[src/rtl/display_scheduler_if.sv]
// Content buses into the display scheduler and the multiplexed pin drive out of it.
// No flow control: the content side holds its buses valid continuously; the display side only observes.
interface display_scheduler_if;
   logic [2:0]  presente;
   logic [27:0] display_menu;
   logic [6:0]  heroe;
   logic [20:0] display_obs;
   logic [20:0] display_puntaje;
   logic [6:0]  displayout;
   logic [7:0]  selector;
   logic        frame_tick;

   modport master (
      output presente, display_menu, heroe, display_obs, display_puntaje,
      input  displayout, selector, frame_tick
   );

   modport slave (
      input  presente, display_menu, heroe, display_obs, display_puntaje,
      output displayout, selector, frame_tick
   );
endinterface

[src/rtl/display_scheduler.sv]
// Scans an 8-digit 7-segment display from per-frame content snapshots; 1-cycle registered output latency.
// No backpressure: free-running scan, and content is sampled only at frame start.
module display_scheduler #(
   parameter int DIGIT_CYCLES = 50000,
   parameter int BLANK_CYCLES = 500,
   parameter int BLINK_FRAMES = 64
) (
   input  logic              clk,
   input  logic              rst_n,
   display_scheduler_if.slave bus_if
);

   localparam int CNT_W = $clog2(DIGIT_CYCLES);
   localparam int BF_W  = (BLINK_FRAMES > 1) ? $clog2(BLINK_FRAMES) : 1;

   localparam logic [2:0] ST_MENU   = 3'd0;
   localparam logic [2:0] ST_SELECT = 3'd1;
   localparam logic [2:0] ST_PLAY   = 3'd2;
   localparam logic [2:0] ST_RESULT = 3'd3;

   typedef struct packed {
      logic [2:0]  state;
      logic [27:0] menu;
      logic [6:0]  hero;
      logic [20:0] obs;
      logic [20:0] score;
   } snap_t;

   logic [CNT_W-1:0] cnt_q, cnt_d;
   logic [2:0]       idx_q, idx_d;
   snap_t            snap_q, snap_d;
   logic [BF_W-1:0]  bcnt_q, bcnt_d;
   logic             blink_q, blink_d;
   logic [7:0]       sel_q, sel_d;
   logic [6:0]       seg_q, seg_d;
   logic             slot_end;
   logic             frame_start;
   logic             in_blank;

   assign slot_end    = (cnt_q == CNT_W'(DIGIT_CYCLES - 1));
   assign frame_start = (cnt_q == '0) && (idx_q == 3'd7);
   assign in_blank    = (cnt_q < CNT_W'(BLANK_CYCLES));

   function automatic logic [6:0] glyph_of(input snap_t s, input logic hide, input logic [2:0] idx);
      logic [6:0] menu_g;
      logic [6:0] g;
      menu_g = 7'h00;
      g      = 7'h00;
      case (idx)
         3'd7:    menu_g = s.menu[27:21];
         3'd6:    menu_g = s.menu[20:14];
         3'd5:    menu_g = s.menu[13:7];
         3'd4:    menu_g = s.menu[6:0];
         default: menu_g = 7'h00;
      endcase
      case (s.state)
         ST_MENU:   g = menu_g;
         ST_SELECT: g = (idx == 3'd0) ? s.hero : menu_g;
         ST_PLAY: begin
            case (idx)
               3'd7:    g = s.score[20:14];
               3'd6:    g = s.score[13:7];
               3'd5:    g = s.score[6:0];
               3'd3:    g = s.obs[20:14];
               3'd2:    g = s.obs[13:7];
               3'd1:    g = s.obs[6:0];
               3'd0:    g = s.hero;
               default: g = 7'h00;
            endcase
         end
         ST_RESULT: begin
            case (idx)
               3'd2:    g = s.score[20:14];
               3'd1:    g = s.score[13:7];
               3'd0:    g = s.score[6:0];
               default: g = menu_g;
            endcase
            // Blink hides segments only; the scan keeps running so brightness timing is unchanged.
            if (hide) begin
               g = 7'h00;
            end
         end
         default: g = 7'h00;
      endcase
      return g;
   endfunction

   always_comb begin
      cnt_d = slot_end ? '0 : cnt_q + CNT_W'(1);
      idx_d = slot_end ? idx_q - 3'd1 : idx_q;
   end

   always_comb begin
      snap_d  = snap_q;
      bcnt_d  = bcnt_q;
      blink_d = blink_q;
      if (frame_start) begin
         snap_d.state = bus_if.presente;
         snap_d.menu  = bus_if.display_menu;
         snap_d.hero  = bus_if.heroe;
         snap_d.obs   = bus_if.display_obs;
         snap_d.score = bus_if.display_puntaje;
         // Counting starts on the second RESULT frame so the first visible half lasts BLINK_FRAMES frames.
         if (bus_if.presente != ST_RESULT) begin
            bcnt_d  = '0;
            blink_d = 1'b0;
         end else if (snap_q.state == ST_RESULT) begin
            if (bcnt_q == BF_W'(BLINK_FRAMES - 1)) begin
               bcnt_d  = '0;
               blink_d = ~blink_q;
            end else begin
               bcnt_d = bcnt_q + BF_W'(1);
            end
         end
      end
   end

   // Glyphs come from the next-state snapshot so digit 7 never shows stale content when blanking is zero.
   always_comb begin
      sel_d = 8'hFF;
      seg_d = 7'h7F;
      if (!in_blank) begin
         sel_d = ~(8'd1 << idx_q);
         seg_d = ~glyph_of(snap_d, blink_d, idx_q);
      end
   end

   always_ff @(posedge clk or negedge rst_n) begin
      if (!rst_n) begin
         cnt_q   <= '0;
         idx_q   <= 3'd7;
         snap_q  <= '0;
         bcnt_q  <= '0;
         blink_q <= 1'b0;
         sel_q   <= 8'hFF;
         seg_q   <= 7'h7F;
      end else begin
         cnt_q   <= cnt_d;
         idx_q   <= idx_d;
         snap_q  <= snap_d;
         bcnt_q  <= bcnt_d;
         blink_q <= blink_d;
         sel_q   <= sel_d;
         seg_q   <= seg_d;
      end
   end

   assign bus_if.selector   = sel_q;
   assign bus_if.displayout = seg_q;
   assign bus_if.frame_tick = rst_n & frame_start;

endmodule

[src/flat_wrapper.sv]
// flat-port wrapper written by rule: the top's interface ports become plain ports
module display_scheduler_flat 
#(
   parameter int DIGIT_CYCLES = 50000,
   parameter int BLANK_CYCLES = 500,
   parameter int BLINK_FRAMES = 64
)
  (clk, rst_n, bus_if_presente, bus_if_display_menu, bus_if_heroe, bus_if_display_obs, bus_if_display_puntaje, bus_if_displayout, bus_if_selector, bus_if_frame_tick);
  display_scheduler_if bus_if_i ();
  input  logic clk;
  input  logic rst_n;
  input wire logic [$bits(bus_if_i.presente)-1:0] bus_if_presente;
  input wire logic [$bits(bus_if_i.display_menu)-1:0] bus_if_display_menu;
  input wire logic [$bits(bus_if_i.heroe)-1:0] bus_if_heroe;
  input wire logic [$bits(bus_if_i.display_obs)-1:0] bus_if_display_obs;
  input wire logic [$bits(bus_if_i.display_puntaje)-1:0] bus_if_display_puntaje;
  output wire logic [$bits(bus_if_i.displayout)-1:0] bus_if_displayout;
  output wire logic [$bits(bus_if_i.selector)-1:0] bus_if_selector;
  output wire logic [$bits(bus_if_i.frame_tick)-1:0] bus_if_frame_tick;
  assign bus_if_i.presente = bus_if_presente;
  assign bus_if_i.display_menu = bus_if_display_menu;
  assign bus_if_i.heroe = bus_if_heroe;
  assign bus_if_i.display_obs = bus_if_display_obs;
  assign bus_if_i.display_puntaje = bus_if_display_puntaje;
  assign bus_if_displayout = bus_if_i.displayout;
  assign bus_if_selector = bus_if_i.selector;
  assign bus_if_frame_tick = bus_if_i.frame_tick;
  display_scheduler #(.DIGIT_CYCLES(DIGIT_CYCLES), .BLANK_CYCLES(BLANK_CYCLES), .BLINK_FRAMES(BLINK_FRAMES)) u_core (.clk(clk), .rst_n(rst_n), .bus_if(bus_if_i));
endmodule
[config.mk]
export PLATFORM = asap7
export DESIGN_NAME = display_scheduler_flat
export DESIGN_NICKNAME = d
export VERILOG_FILES = /design/src/rtl/display_scheduler_if.sv /design/src/rtl/display_scheduler.sv /design/src/flat_wrapper.sv
export SDC_FILE = /design/constraint.sdc
export NUM_CORES = 1
export LEC_CHECK = 0
export ABC_AREA = 1
export BUFFER_PORTS_ARGS = -buffer_cell BUFx2_ASAP7_75t_R
export CORE_ASPECT_RATIO = 0.75
export CORE_MARGIN = 2
export CORE_UTILIZATION = 47
export CORNER = TC
export CTS_CLUSTER_SIZE = 30
export DETAILED_ROUTE_END_ITERATION = 7
export MAX_ROUTING_LAYER = M5
export PLACE_DENSITY = 0.79
export SYNTH_ARGS = -nofsm -noshare
export SYNTH_HDL_FRONTEND = slang
export SYNTH_SLANG_ARGS = --single-unit
[constraint.sdc]
# times in ps, capacitances in fF
create_clock -name clk -period 350 [get_ports clk]
set_input_delay 52.5 -clock clk [delete_from_list [all_inputs] [get_ports clk]]
set_output_delay 52.5 -clock clk [all_outputs]
set_load 2 [all_outputs]
Word-level counts from Yosys, hierarchy flattened:

Index checks and enable logic that the tools add are counted.

* flip-flop bits (word level): 121
* input bits: 82
* output and inout port bits: 16
* word-level logic and storage cells: 58

* add/subtract/negate cells: 3
* $lt $le $gt $ge: 1
* equality and inequality tests: 14
* shift operators: 1
* mux-type cells: 18
* bitwise operators: 4
* reduce and logical (&&, ||, !) cells: 6

Operators with widths (count)
* $mux W80: 1
* $pmux W7 S4: 2
* $pmux W7 S7: 1
* $mux W7: 4
* $pmux W7 S3: 1
* $mux W6: 3
* $add A16 B1 Y16 const B: 1
* $eq A16 B16 Y1 const B: 1
* $logic_not A16 Y1: 1
* $lt A16 B9 Y1 const B: 1
* $mux W16: 1
* $eq A3 B2 Y1 const B: 5
* $eq A3 B3 Y1 const B: 4
* $mux W8: 1
* $not A8 Y8: 1
* $shl A1 B3 Y8 const A: 1
* $not A7 Y7: 1
* $add A6 B1 Y6 const B: 1
* $eq A3 B1 Y1 const B: 2
* $eq A6 B6 Y1 const B: 1
* $logic_not A3 Y1: 2
* $mux W1: 4
* $ne A3 B2 Y1 const B: 1
* $sub A3 B1 Y3 const B: 1
* 5 further kinds: 5

Depth between registers and ports, before layout:

Gate-level depths: netlist of run 1.

* depth in word-level cells: 10
* mapped depth: 14
* mapped depth without buffers: 12

Least setup slack after synthesis of run 1:

Ideal clock, no wire load.

* path kind: flip-flop to flip-flop
* start point: register u_core.cnt_q[9]
* end point: register u_core.seg_q[0] (netlist: u_core.bus_if.displayout[0])
* library setup time: 25.0 ps
* arrival: 323.8 ps
* required time: 325.0 ps
* path slack: 1.2 ps
* cell stages (with the launch flop): 15
* buffers on the path: 2
* period minus slack after synthesis: 348.8 ps
* cell sequence: DFFASRHQNx1 NAND2x2 NOR2x2 AND2x2 INVx3 NOR2x2 BUFx6f BUFx6f NAND2x1 AOI21x1 NOR2x1 NAND2x1 INVx1 AOI21x1 OAI21x1

* cells in the longest elaborated chain, start to end: 10
* elaborated cells between the ends (all ways): 18
* those cells by class: order compare (1); eq/ne (3); mux (10); bitwise (1); reduce/logical (3)

RTL lines
* start: declaration: RTL line display_scheduler.sv:29 `logic [CNT_W-1:0] cnt_q, cnt_d;`
* start signal: assignment: RTL line display_scheduler.sv:138 `cnt_q <= cnt_d;`
* $logic_not A16 Y1: RTL line display_scheduler.sv:41 `assign frame_start = (cnt_q == '0) && (idx_q == 3'd7);`
* $logic_and A1 B1 Y1: RTL line display_scheduler.sv:41
* $mux W80: RTL line display_scheduler.sv:97 `if (frame_start) begin`
* $pmux W7 S4: RTL line display_scheduler.sv:49 `case (idx)`
* $pmux W7 S3: RTL line display_scheduler.sv:72 `case (idx)`
* $mux W7: RTL line display_scheduler.sv:79 `if (hide) begin`
* $pmux W7 S4: RTL line display_scheduler.sv:56 `case (s.state)`
* $mux W7: RTL line display_scheduler.sv:122 `if (!in_blank) begin`
* $not A7 Y7: RTL line display_scheduler.sv:124 `seg_d = ~glyph_of(snap_d, blink_d, idx_q);`
* $mux W7 (*): RTL line display_scheduler.sv:122
* named net u_core.seg_d[0]: RTL line display_scheduler.sv:35 `logic [6:0] seg_q, seg_d;`
* end signal: assignment: RTL line display_scheduler.sv:144 `seg_q <= seg_d;`
* end: declaration: RTL line display_scheduler.sv:35

The timed path passes the listed nets; every way through them passes the cells marked *. The select of a mux whose other input is x is not followed.
A chain may end at the register's enable or synchronous reset.

Worst setup path after layout of run 1:

* start point: register u_core.cnt_q[11]
* end point: output port bus_if_frame_tick

* cells in the longest elaborated chain, start to end: 3

RTL lines
* $logic_not A16 Y1: RTL line display_scheduler.sv:41
* $logic_and A1 B1 Y1: RTL line display_scheduler.sv:41
* $and A1 B1 Y1: RTL line display_scheduler.sv:150 `assign bus_if.frame_tick = rst_n & frame_start;`
* end: declaration: RTL line flat_wrapper.sv:19 `output wire logic [$bits(bus_if_i.frame_tick)-1:0] bus_if_frame_tick;`

Every way passes these cells.

==> results of run 1 <==
power by group:
part	internal [mW]	total (mW)	leakage (nW)	switching [mW]
sequential	0.305	0.305	22.3	0
clock	0.233	0.425	6.79	0.193
combinational	0.0248	0.0571	107	0.0322
layout make-up:
cell class / count / area (µm²)
tap: 98 / 2.858
timing repair buffer: 272 / 23.18
inverter: 147 / 6.517
clock inverter: 13 / 1.166
clock buffer: 19 / 3.645
tie: 121 / 5.293
sequential: 121 / 45.87
multi-input combinational: 558 / 59.65
fill: 1219 / 89.73
state kept, by name, indices dropped and copies added, names as in the netlist:
register / count
u_core.snap_q: 80
u_core.blink_q: 1
u_core.bus_if.selector: 8
u_core.cnt_q: 16
u_core.bus_if.displayout: 7
u_core.idx_q: 3
u_core.bcnt_q: 6
what timing repair did:
item	in CTS	in global routing
endpoints found under the hold margin	100	3
pin swaps	7	17
resized for setup	15	11
hold buffers	76	2
setup buffers	8	5
endpoints found under the setup margin	8	12
layer usage:
| layer | global-route usage [%] | vias up | wire [µm] |
|---|---|---|---|
| M1 | - | 3340 | - |
| M2 | 20.36 | 4654 | 993 |
| M3 | 16.03 | 555 | 1239 |
| M4 | 2.218 | 80 | 281 |
| M5 | 2.804 | 0 | 118 |
| M6 | - | 0 | 0 |
| M7 | - | - | 0 |
cell usage in the layout, fill, tap and decap left out, drive strengths merged, types with 2 or more instances in the layout:
master / Yosys / final
BUF: 37 / 291
INV: 147 / 160
NAND2: 159 / 159
DFFASRHQN: 121 / 121
TIEHI: 1 / 121
OAI21: 117 / 117
NOR2: 83 / 83
AOI21: 69 / 69
AO21: 30 / 30
NAND3: 26 / 26
AND3: 25 / 25
AND2: 16 / 16
NOR3: 12 / 12
XOR2: 8 / 8
OA21: 4 / 4
AND4: 2 / 2
metrics by stage:
stage	power, mW	utilization [%]	TNS [ps]	hold WS [ps]	worst slack (ps)
after floorplan	0.3241	-	0	25.83	1.218
after global placement	0.3537	56.76	0	63.42	5.134
after detailed placement	0.3537	56.76	-3.762	63.14	-2.023
after CTS	0.7879	61.76	-110.5	0.5595	-17.96
after global routing	0.8070	62.28	-171.6	0.1998	-28.51
final	0.7877	62.28	-70.98	2.953	-15.22
worst max-delay path, cell delays in order, from the launching register on:
cell	delay, ps
DFFASRHQNx1	65
NAND2x1	29
NOR2x2	21
NAND3x2	21
NOR2x2	17
BUFx6f	21
BUFx12f	17
AND2x4	17
BUFx6f	16
worst max path at each step:
stage                                 from                     endpoint  slack (ps)  cells after the start
after floorplan            u_core.cnt_q[9]  u_core.bus_if.displayout[0]           1                     14
after global placement     u_core.cnt_q[9]  u_core.bus_if.displayout[6]           5                     13
after detailed placement   u_core.cnt_q[1]  u_core.bus_if.displayout[3]          -2                     12
after CTS                  u_core.cnt_q[2]            bus_if_frame_tick         -18                      9
after global routing      u_core.cnt_q[11]            bus_if_frame_tick         -29                      8
final                     u_core.cnt_q[11]            bus_if_frame_tick         -15                      8
logic make-up (layout without fill, tap and decap cells):
family / Yosys count / after routing / share of synthesized area, %
buffers and inverters: 184 / 451 / 8.763
AOI/OAI and AO/OA: 222 / 222 / 21.79
and+or+nand+nor: 327 / 327 / 28.19
other: 1 / 121 / 0.03810
DFF: 121 / 121 / 39.95
xor gates and xnor gates: 9 / 9 / 1.257
==> flow_summary_export.csv, run 1 <==
group,metric,value,unit
status,outcome,"finished, violations left",
status,failed_checks,"setup timing",
critical_path,arrival,313,ps
route,ant_nets,0,
cells_and_area,num_antenna_cells,0,
route,dr.pass1.iters,4,
route,wl,2633,µm
sta,tightestPinTransition,131.9,ps
route,wl_per_cell,1.952,µm
sta,relSlewSlack,58.77,%
yosys,synthFlopType,"DFFASRHQNx1",
route,vias,8629,
sta,fmax,2.738,GHz
sta,period_share,104.3,%
critical_path,r2r_cells,13,
cells_and_area,nets,1320,
yosys,yosys_warnings,1,
clocking,clk_path_buf_depth,2,
critical_path,end_kind,"output pin",
yosys,synth_area_leaders,"DFFASRHQNx1, OAI21x1, NAND2x1",
placed_design,dp.cells,1226,
floorplan,die_h,17.54,µm
critical_path,path_max_fanout,3,
global_routing,overflow,0,
clocking,h-tree-depth,4,
route,drt_iter0_markers,173,
sta,setup_slack,-15.22,ps
clocking,cts.clk_slew.worst_paths,15,ps
min_path,whs_path_depth,3,
yosys,syn_area,114.8,µm²
min_path,hp-class,"input port to register",
run,drv_cap,0,
pwr,p_leak,136.2,nW
critical_path,regToRegEndpoint,"u_core.bus_if.displayout[0]",
yosys,synthCells,864,
pwr,ir_drop,3039,µV
clocking,cts_root_buffer,"BUFx4",
placed_design,gp_routability_congestion,0.6314,
critical_path,r2r-start,"u_core.cnt_q[11]",
yosys,synth_top_area_share,39.95,%
placed_design,place_area,135.0,µm²
min_path,hp-start,"bus_if_display_puntaje[2]",
route,drt-vias-per-instance,6.397,
cells_and_area,area_growth,29.07,%
placed_design,io_buffers,97,
sta,rsz0062_at_grt,"yes",
floorplan,start_util,48.26,%
sta,hold_viol,0,
min_path,holdPathEnd,"u_core.snap_q[2]",
global_routing,grt_pass1_vias,8273,
critical_path,crit_required,298,ps
floorplan,dieArea,386.6,µm²
yosys,synth.avg_cell_area,0.1329,µm²
clocking,cts.sinks,121,
sta,period_minus_slack,365.2,ps
global_routing,grt_pass1_wl,4156,µm
floorplan,num_rows,49,
cells_and_area,drive_gt1_share,28.94,%
yosys,synth.most_common_cell,"NAND2x1",
sta,finalMaxSlewViolations,0,
floorplan,die_w,22.05,µm
critical_path,crit_type,"register to output pin",
yosys,ys_ff_latch,121,
global_routing,grt_max_degree,59,
cells_and_area,final_area,148.2,µm²
critical_path,r2r_slack,-10,ps
yosys,synthTopCellsByCount,"NAND2x1, INVx1, DFFASRHQNx1",
sta,final-setup-viol-count,8,
yosys,async_flop_share,100.0,%
clocking,clk_latency,86,ps
yosys,synth_cell_types,33,
yosys,yosys.area.top_type,"DFFASRHQNx1",
route,route.detailed.drc,0,
yosys,ys_seq_area_share,39.95,%
clocking,cts_tree,"built",
clocking,cts_buffers,17,
placed_design,hpwl,2014,µm
global_routing,gr-usage-all-layers,11.01,%
floorplan,core,237.9,µm²
cells_and_area,stdcell_count,1349,
sta,worst_clock_skew,5.494,ps
critical_path,cp-start-kind,"register",
pwr,pwr_density_cell,5316,nW/µm²
floorplan,io_pins,98,
Power figures use the tool's default switching activity.
==> run 2: changes to the inputs <==
- ABC_AREA: 1 -> not set
- PLACE_DENSITY: 0.79 -> 0.8
==> flow_summary_export.csv, run 2 <==
group,metric,value,unit
status,outcome,"completed",
cells_and_area,fill_cells,1016,
placed_design,dp.cells,969,
critical_path,critical-path-top-delay-family,"simple AND/OR/NAND/NOR gates",
critical_path,path_max_fanout,18,
pwr,ir_drop,5500,µV
cells_and_area,nets,1048,
sta,tightestPinTransition,102.6,ps
placed_design,post-place-ws,0.9675,ps
route,wl,2311,µm
cells_and_area,num_antenna_cells,0,
route,drt_iter0_markers,192,
cells_and_area,final_cell_mix,"BUFx2, DFFASRHQNx1, TIEHIx1",
clocking,h-tree-depth,4,
route,drt-vias-per-instance,6.841,
global_routing,grt_max_degree,78,
critical_path,end_kind,"register",
clocking,cts_buffers,17,
floorplan,die_w,20.49,µm
yosys,yosys.area.top_type,"DFFASRHQNx1",
global_routing,grt_pass1_vias,6821,
yosys,synthCells,637,
cells_and_area,regMostFlops,"u_core.snap_q",
cells_and_area,largest_register_ff_count,80,
cells_and_area,area_growth,29.55,%
yosys,syn_area,95.81,µm²
sta,finalMaxSlewViolations,0,
critical_path,crit_required,414,ps
route,wl_per_cell,2.162,µm
critical_path,path_cells,"AND5x2, AND5x2, BUFx6f, BUFx4f, AND2x2, NOR2x1, AOI22x1, AO31x2, AO31x2",
sta,relSlewSlack,67.95,%
global_routing,gr-usage-all-layers,10.88,%
cells_and_area,final_util,62.23,%
sta,period_share,99.33,%
clocking,cts_root_buffer,"BUFx4",
yosys,async_flop_share,100.0,%
route,vias,7313,
cells_and_area,stdcell_count,1069,
global_routing,overflow,0,
sta,hold_viol,0,
sta,worst_clock_skew,5.454,ps
floorplan,core,199.5,µm²
clocking,clk_latency,85,ps
yosys,synth_cell_types,38,
pwr,power.total,0.7528,mW
yosys,synth.avg_cell_area,0.1504,µm²
run,drv_cap,0,
yosys,synthFlopType,"DFFASRHQNx1",
pwr,pwr_density_cell,6065,nW/µm²
clocking,cts.clk_slew.worst_paths,15,ps
floorplan,num_rows,45,
pwr,p_leak,111.9,nW
yosys,synthTopCellsByCount,"DFFASRHQNx1, OA21x2, INVx1",
yosys,synth_area_leaders,"DFFASRHQNx1, OA21x2, NAND2x1",
global_routing,grt_pass1_wl,3543,µm
floorplan,dieArea,335.2,µm²
cells_and_area,drive_gt1_share,47.70,%
yosys,synth_top_area_share,47.88,%
sta,fmax,2.876,GHz
yosys,ys_seq_area_share,47.88,%
critical_path,cp-start-kind,"register",
critical_path,arrival,412,ps
yosys,yosys_warnings,1,
placed_design,place_area,113.4,µm²
critical_path,max_stage_delay,65,ps
route,route.detailed.drc,0,
placed_design,hpwl,1657,µm
floorplan,start_util,48.03,%
cells_and_area,final_area,124.1,µm²
critical_path,crit_type,"register to register",
sta,setup_slack,2.336,ps
sta,period_minus_slack,347.7,ps
yosys,synth.most_common_cell,"DFFASRHQNx1",
floorplan,die_h,16.36,µm
placed_design,gp_routability_congestion,0.6356,
yosys,ys_ff_latch,121,
critical_path,crit_slowest_cell,"DFFASRHQNx1",
clocking,cts.sinks,121,
critical_path,path_buf_inv,2,
route,dr.pass1.iters,3,
sta,final-setup-viol-count,0,
floorplan,io_pins,98,
placed_design,io_buffers,97,
sta,hold-worst-slack,6.979,ps
route,ant_nets,0,
cells_and_area,final_common_cell,"BUFx2",
min_path,hp-class,"input port to register",
clocking,clk_path_buf_depth,2,
sta,rsz0062_at_grt,"yes",
clocking,cts_tree,"built",
sta,setup_tns,0,ps
[run 2: cell count changes after synthesis, sizes merged, moves of 32 or more]
cell,delta
OAI21,-110
NAND2,-92
INV,-78
NOR2,-70
OA21,+68
AOI21,-64
OR3,+34
OR2,+32
[run 2: cells by family (layout without fill, tap and decap cells)]
group           after synthesis  count (layout)  synth area share, %
buf+inv                     103             325                6.361
xor+xnor                     16              16                2.678
other cells                   1             121              0.04566
flops                       121             121                47.88
compound gates              174             174                21.08
simple gates                222             222                21.96
[run 2: timing repair]
item | CTS | global route
hold buffers | 63 | 0
gates resized for setup | 5 | 9
setup buffers | 0 | 5
pin swaps | 1 | 7
cloned | 0 | 0
endpoints found under the setup margin | 31 | 10
endpoints found under the hold margin | 76 | 0
[run 2: area by class of cell]
type                    count  area (µm²)  share of cell area [%]
inverters                  69       3.033                   2.443
well taps                  90       2.624                   2.114
tie cells                 121       5.293                   4.264
multi-input cells         412       44.09                   35.52
clock buffers              21       4.097                   3.301
repair buffers            224       18.05                   14.54
flip-flops and latches    121       45.87                   36.96
clock inverters            11       1.064                  0.8575
[run 2: per-layer routing]
metal  wire length [µm]  GRT usage [%]  share of wire (%)  vias up
M1                    -              -                  -     2695
M2                  856          20.53                 37     3991
M3                 1034          15.20                 45      572
M4                  336          3.126                 15       55
M5                   83          2.325                3.6        0
M6                    0              -                  0        0
M7                    0              -                  0        -
[run 2: worst register-to-register path, stage by stage (launching register included)]
cell and delay (ps):
DFFASRHQNx1 65, AND5x2 48, AND5x2 51, BUFx6f 30
BUFx4f 28, AND2x2 24, NOR2x1 15, AOI22x1 19
AO31x2 27, AO31x2 21
[run 2: worst paths after layout]
| check | slack, ps | cells after the start | endpoint | startpoint |
|---|---|---|---|---|
| max in group asynchronous | 228 | 4 | u_core.snap_q[10] | rst_n |
| max | 2 | 9 | u_core.bus_if.displayout[0] | u_core.cnt_q[12] |
| min in group asynchronous | 12 | 3 | u_core.snap_q[22] | rst_n |
| min reg2reg | 60 | 1 | u_core.snap_q[20] | u_core.snap_q[20] |
| max reg2reg | 2 | 9 | u_core.bus_if.displayout[0] | u_core.cnt_q[12] |
| min | 7 | 4 | u_core.snap_q[18] | bus_if_display_puntaje[18] |
[run 2: where the power goes]
part           total [mW]  internal, mW  leakage, nW  switching (mW)
registers           0.257         0.257         19.3               0
clock network       0.445         0.257         7.36           0.189
logic              0.0505        0.0226         85.3          0.0279
total               0.753         0.536          112           0.217
==> run 3: changes to the inputs <==
- CAP_MARGIN: not set -> 40
- CORE_MARGIN: 2 -> not set
- SLEW_MARGIN: not set -> 20
==> flow_summary_export.csv, run 3 (synthesized netlist as in run 2, its figures left out) <==
group,metric,value,unit
critical_path,regToRegEndpoint,"u_core.bcnt_q[4]",
floorplan,num_rows,45,
cells_and_area,regMostFlops,"u_core.snap_q",
route,wl_m3,1036,µm
clocking,clk_latency,85,ps
sta,worst_clock_skew,5.995,ps
min_path,hp-class,"input port to register",
clocking,cts_buffers,17,
route,wl_m4,300,µm
cells_and_area,area_growth,30.38,%
placed_design,io_buffers,97,
sta,period_minus_slack,347.8,ps
cells_and_area,num_antenna_cells,0,
route,wl,2231,µm
route,route.detailed.drc,0,
floorplan,die_h,14.36,µm
route,ant_nets,0,
sta,setup_tns,0,ps
global_routing,grt_max_degree,55,
global_routing,grt_pass1_wl,3418,µm
sta,fmax,2.875,GHz
critical_path,end_kind,"register",
sta,relSlewSlack,55.57,%
clocking,clk_path_buf_depth,2,
critical_path,arrival,411,ps
cells_and_area,drive_gt1_share,48.03,%
critical_path,r2r_slack,2,ps
cells_and_area,nets,1059,
sta,rsz0062_at_grt,"yes",
clocking,cts_tree,"built",
cells_and_area,final_cell_mix,"BUFx2, DFFASRHQNx1, TIEHIx1",
clocking,h-tree-depth,4,
critical_path,r2r-start,"u_core.cnt_q[4]",
placed_design,hpwl,1590,µm
cells_and_area,stdcell_count,1079,
cells_and_area,fill_cells,998,
route,drt_iter0_markers,177,
placed_design,place_area,113.4,µm²
clocking,cts.sinks,121,
critical_path,cp-start-kind,"register",
sta,finalMaxSlewViolations,0,
sta,hold_viol,0,
critical_path,path_cells,"AND5x2, INVx2, OR4x2, OR4x1, OR3x1, XOR2x2, OA21x2",
global_routing,grt_pass1_vias,6738,
cells_and_area,largest_register_ff_count,80,
pwr,pwr_density_cell,6077,nW/µm²
run,drv_cap,0,
min_path,whs_path_depth,4,
floorplan,die_w,18.49,µm
cells_and_area,multi_input_area,44.13,µm²
route,wl_m2,845,µm
pwr,ir_drop,4494,µV
route,drt-vias-per-instance,6.920,
route,vias,7467,
status,outcome,"completed",
clocking,cts_root_buffer,"BUFx4",
critical_path,path_buf_inv,1,
min_path,hp-start,"bus_if_display_puntaje[18]",
cells_and_area,final_common_cell,"BUFx2",
clocking,cts.clk_slew.worst_paths,15,ps
route,dr.pass1.iters,3,
sta,hold-worst-slack,7.310,ps
floorplan,io_pins,98,
pwr,p_leak,113.4,nW
critical_path,critical-path-top-delay-family,"simple AND/OR/NAND/NOR gates",
floorplan,dieArea,265.5,µm²
cells_and_area,ff_latch_area,45.87,µm²
critical_path,crit_type,"register to register",
placed_design,gp_routability_congestion,0.6293,
sta,tightestPinTransition,142.2,ps
critical_path,r2r_cells,7,
floorplan,start_util,48.03,%
critical_path,max_stage_delay,62,ps
critical_path,path_max_fanout,7,
global_routing,gr-usage-all-layers,13.11,%
critical_path,crit_required,413,ps
global_routing,overflow,0,
critical_path,crit_slowest_cell,"DFFASRHQNx1",
cells_and_area,final_area,124.9,µm²
min_path,holdPathEnd,"u_core.snap_q[18]",
sta,final-setup-viol-count,0,
route,wl_per_cell,2.068,µm
placed_design,dp.cells,972,
pwr,power.total,0.7590,mW
sta,period_share,99.38,%
floorplan,core,199.5,µm²
run 3: changes by cell type in the layout (fill, tap and decap cells not counted), moves of 2 or more:
| cell | before | now |
|---|---|---|
| BUFx3 | 55 | 63 |
| BUFx4f | 2 | 4 |
| INVx3 | 0 | 2 |
| INVx4 | 7 | 5 |
| INVx6 | 3 | 1 |
run 3: area by class of cell:
type | instances | area share (%)
Clock buffer | 23 | 3.607
Clock inverter | 8 | 0.5603
Inverter | 69 | 2.440
Multi-Input combinational cell | 413 | 35.33
Sequential cell | 121 | 36.72
Tap cell | 90 | 2.101
Tie cell | 121 | 4.237
Timing Repair Buffer | 234 | 15.00
run 3: report_power, final:
part	internal (mW)	switching (mW)	total, mW
Clock	0.274	0.178	0.452
Sequential	0.257	0	0.257
Combinational	0.0226	0.0279	0.0505
Total	0.553	0.205	0.759
run 3: routing by layer:
layer / up-vias / part of all wire [%] / GRT usage, %
M6: 0 / 0 / -
M7: - / 0 / -
M3: 604 / 46 / 18.67
M4: 60 / 13 / 2.979
M1: 2720 / - / -
M2: 4083 / 38 / 25.50
M5: 0 / 2.2 / 2.539
run 3: what timing repair did:
item | in CTS | in global routing
setup endpoints to repair | 29 | 32
hold buffers | 63 | 0
gates resized for setup | 6 | 14
cloned | 0 | 3
setup buffers | 1 | 9
pin swaps | 1 | 27
hold endpoints to repair | 74 | 0
run 3: metrics by stage:
stage	worst slack [ps]	util [%]
global route	-4.730	62.62
CTS	1.548	61.95
global placement	2.225	56.86
detailed placement	-1.873	56.86
floorplan	-10.27	-
finish	2.179	62.62
run 3: worst max-delay path by stage:
stage          cells past startpoint             start                          end
2_1_floorplan                      7   u_core.cnt_q[0]             u_core.cnt_q[14]
3_3_place_gp                       7   u_core.cnt_q[5]            u_core.snap_q[56]
3_5_place_dp                       8  u_core.cnt_q[13]  u_core.bus_if.displayout[0]
4_1_cts                            8   u_core.idx_q[1]  u_core.bus_if.displayout[0]
5_1_grt                            7   u_core.cnt_q[4]             u_core.bcnt_q[4]
6_report                           7   u_core.cnt_q[4]             u_core.bcnt_q[4]
run 3: tightest hold or removal path, delay by kind of cell:
family	cells	cell delay (ps)
AND/OR/NAND/NOR	2	30
buffers and inverters	2	22
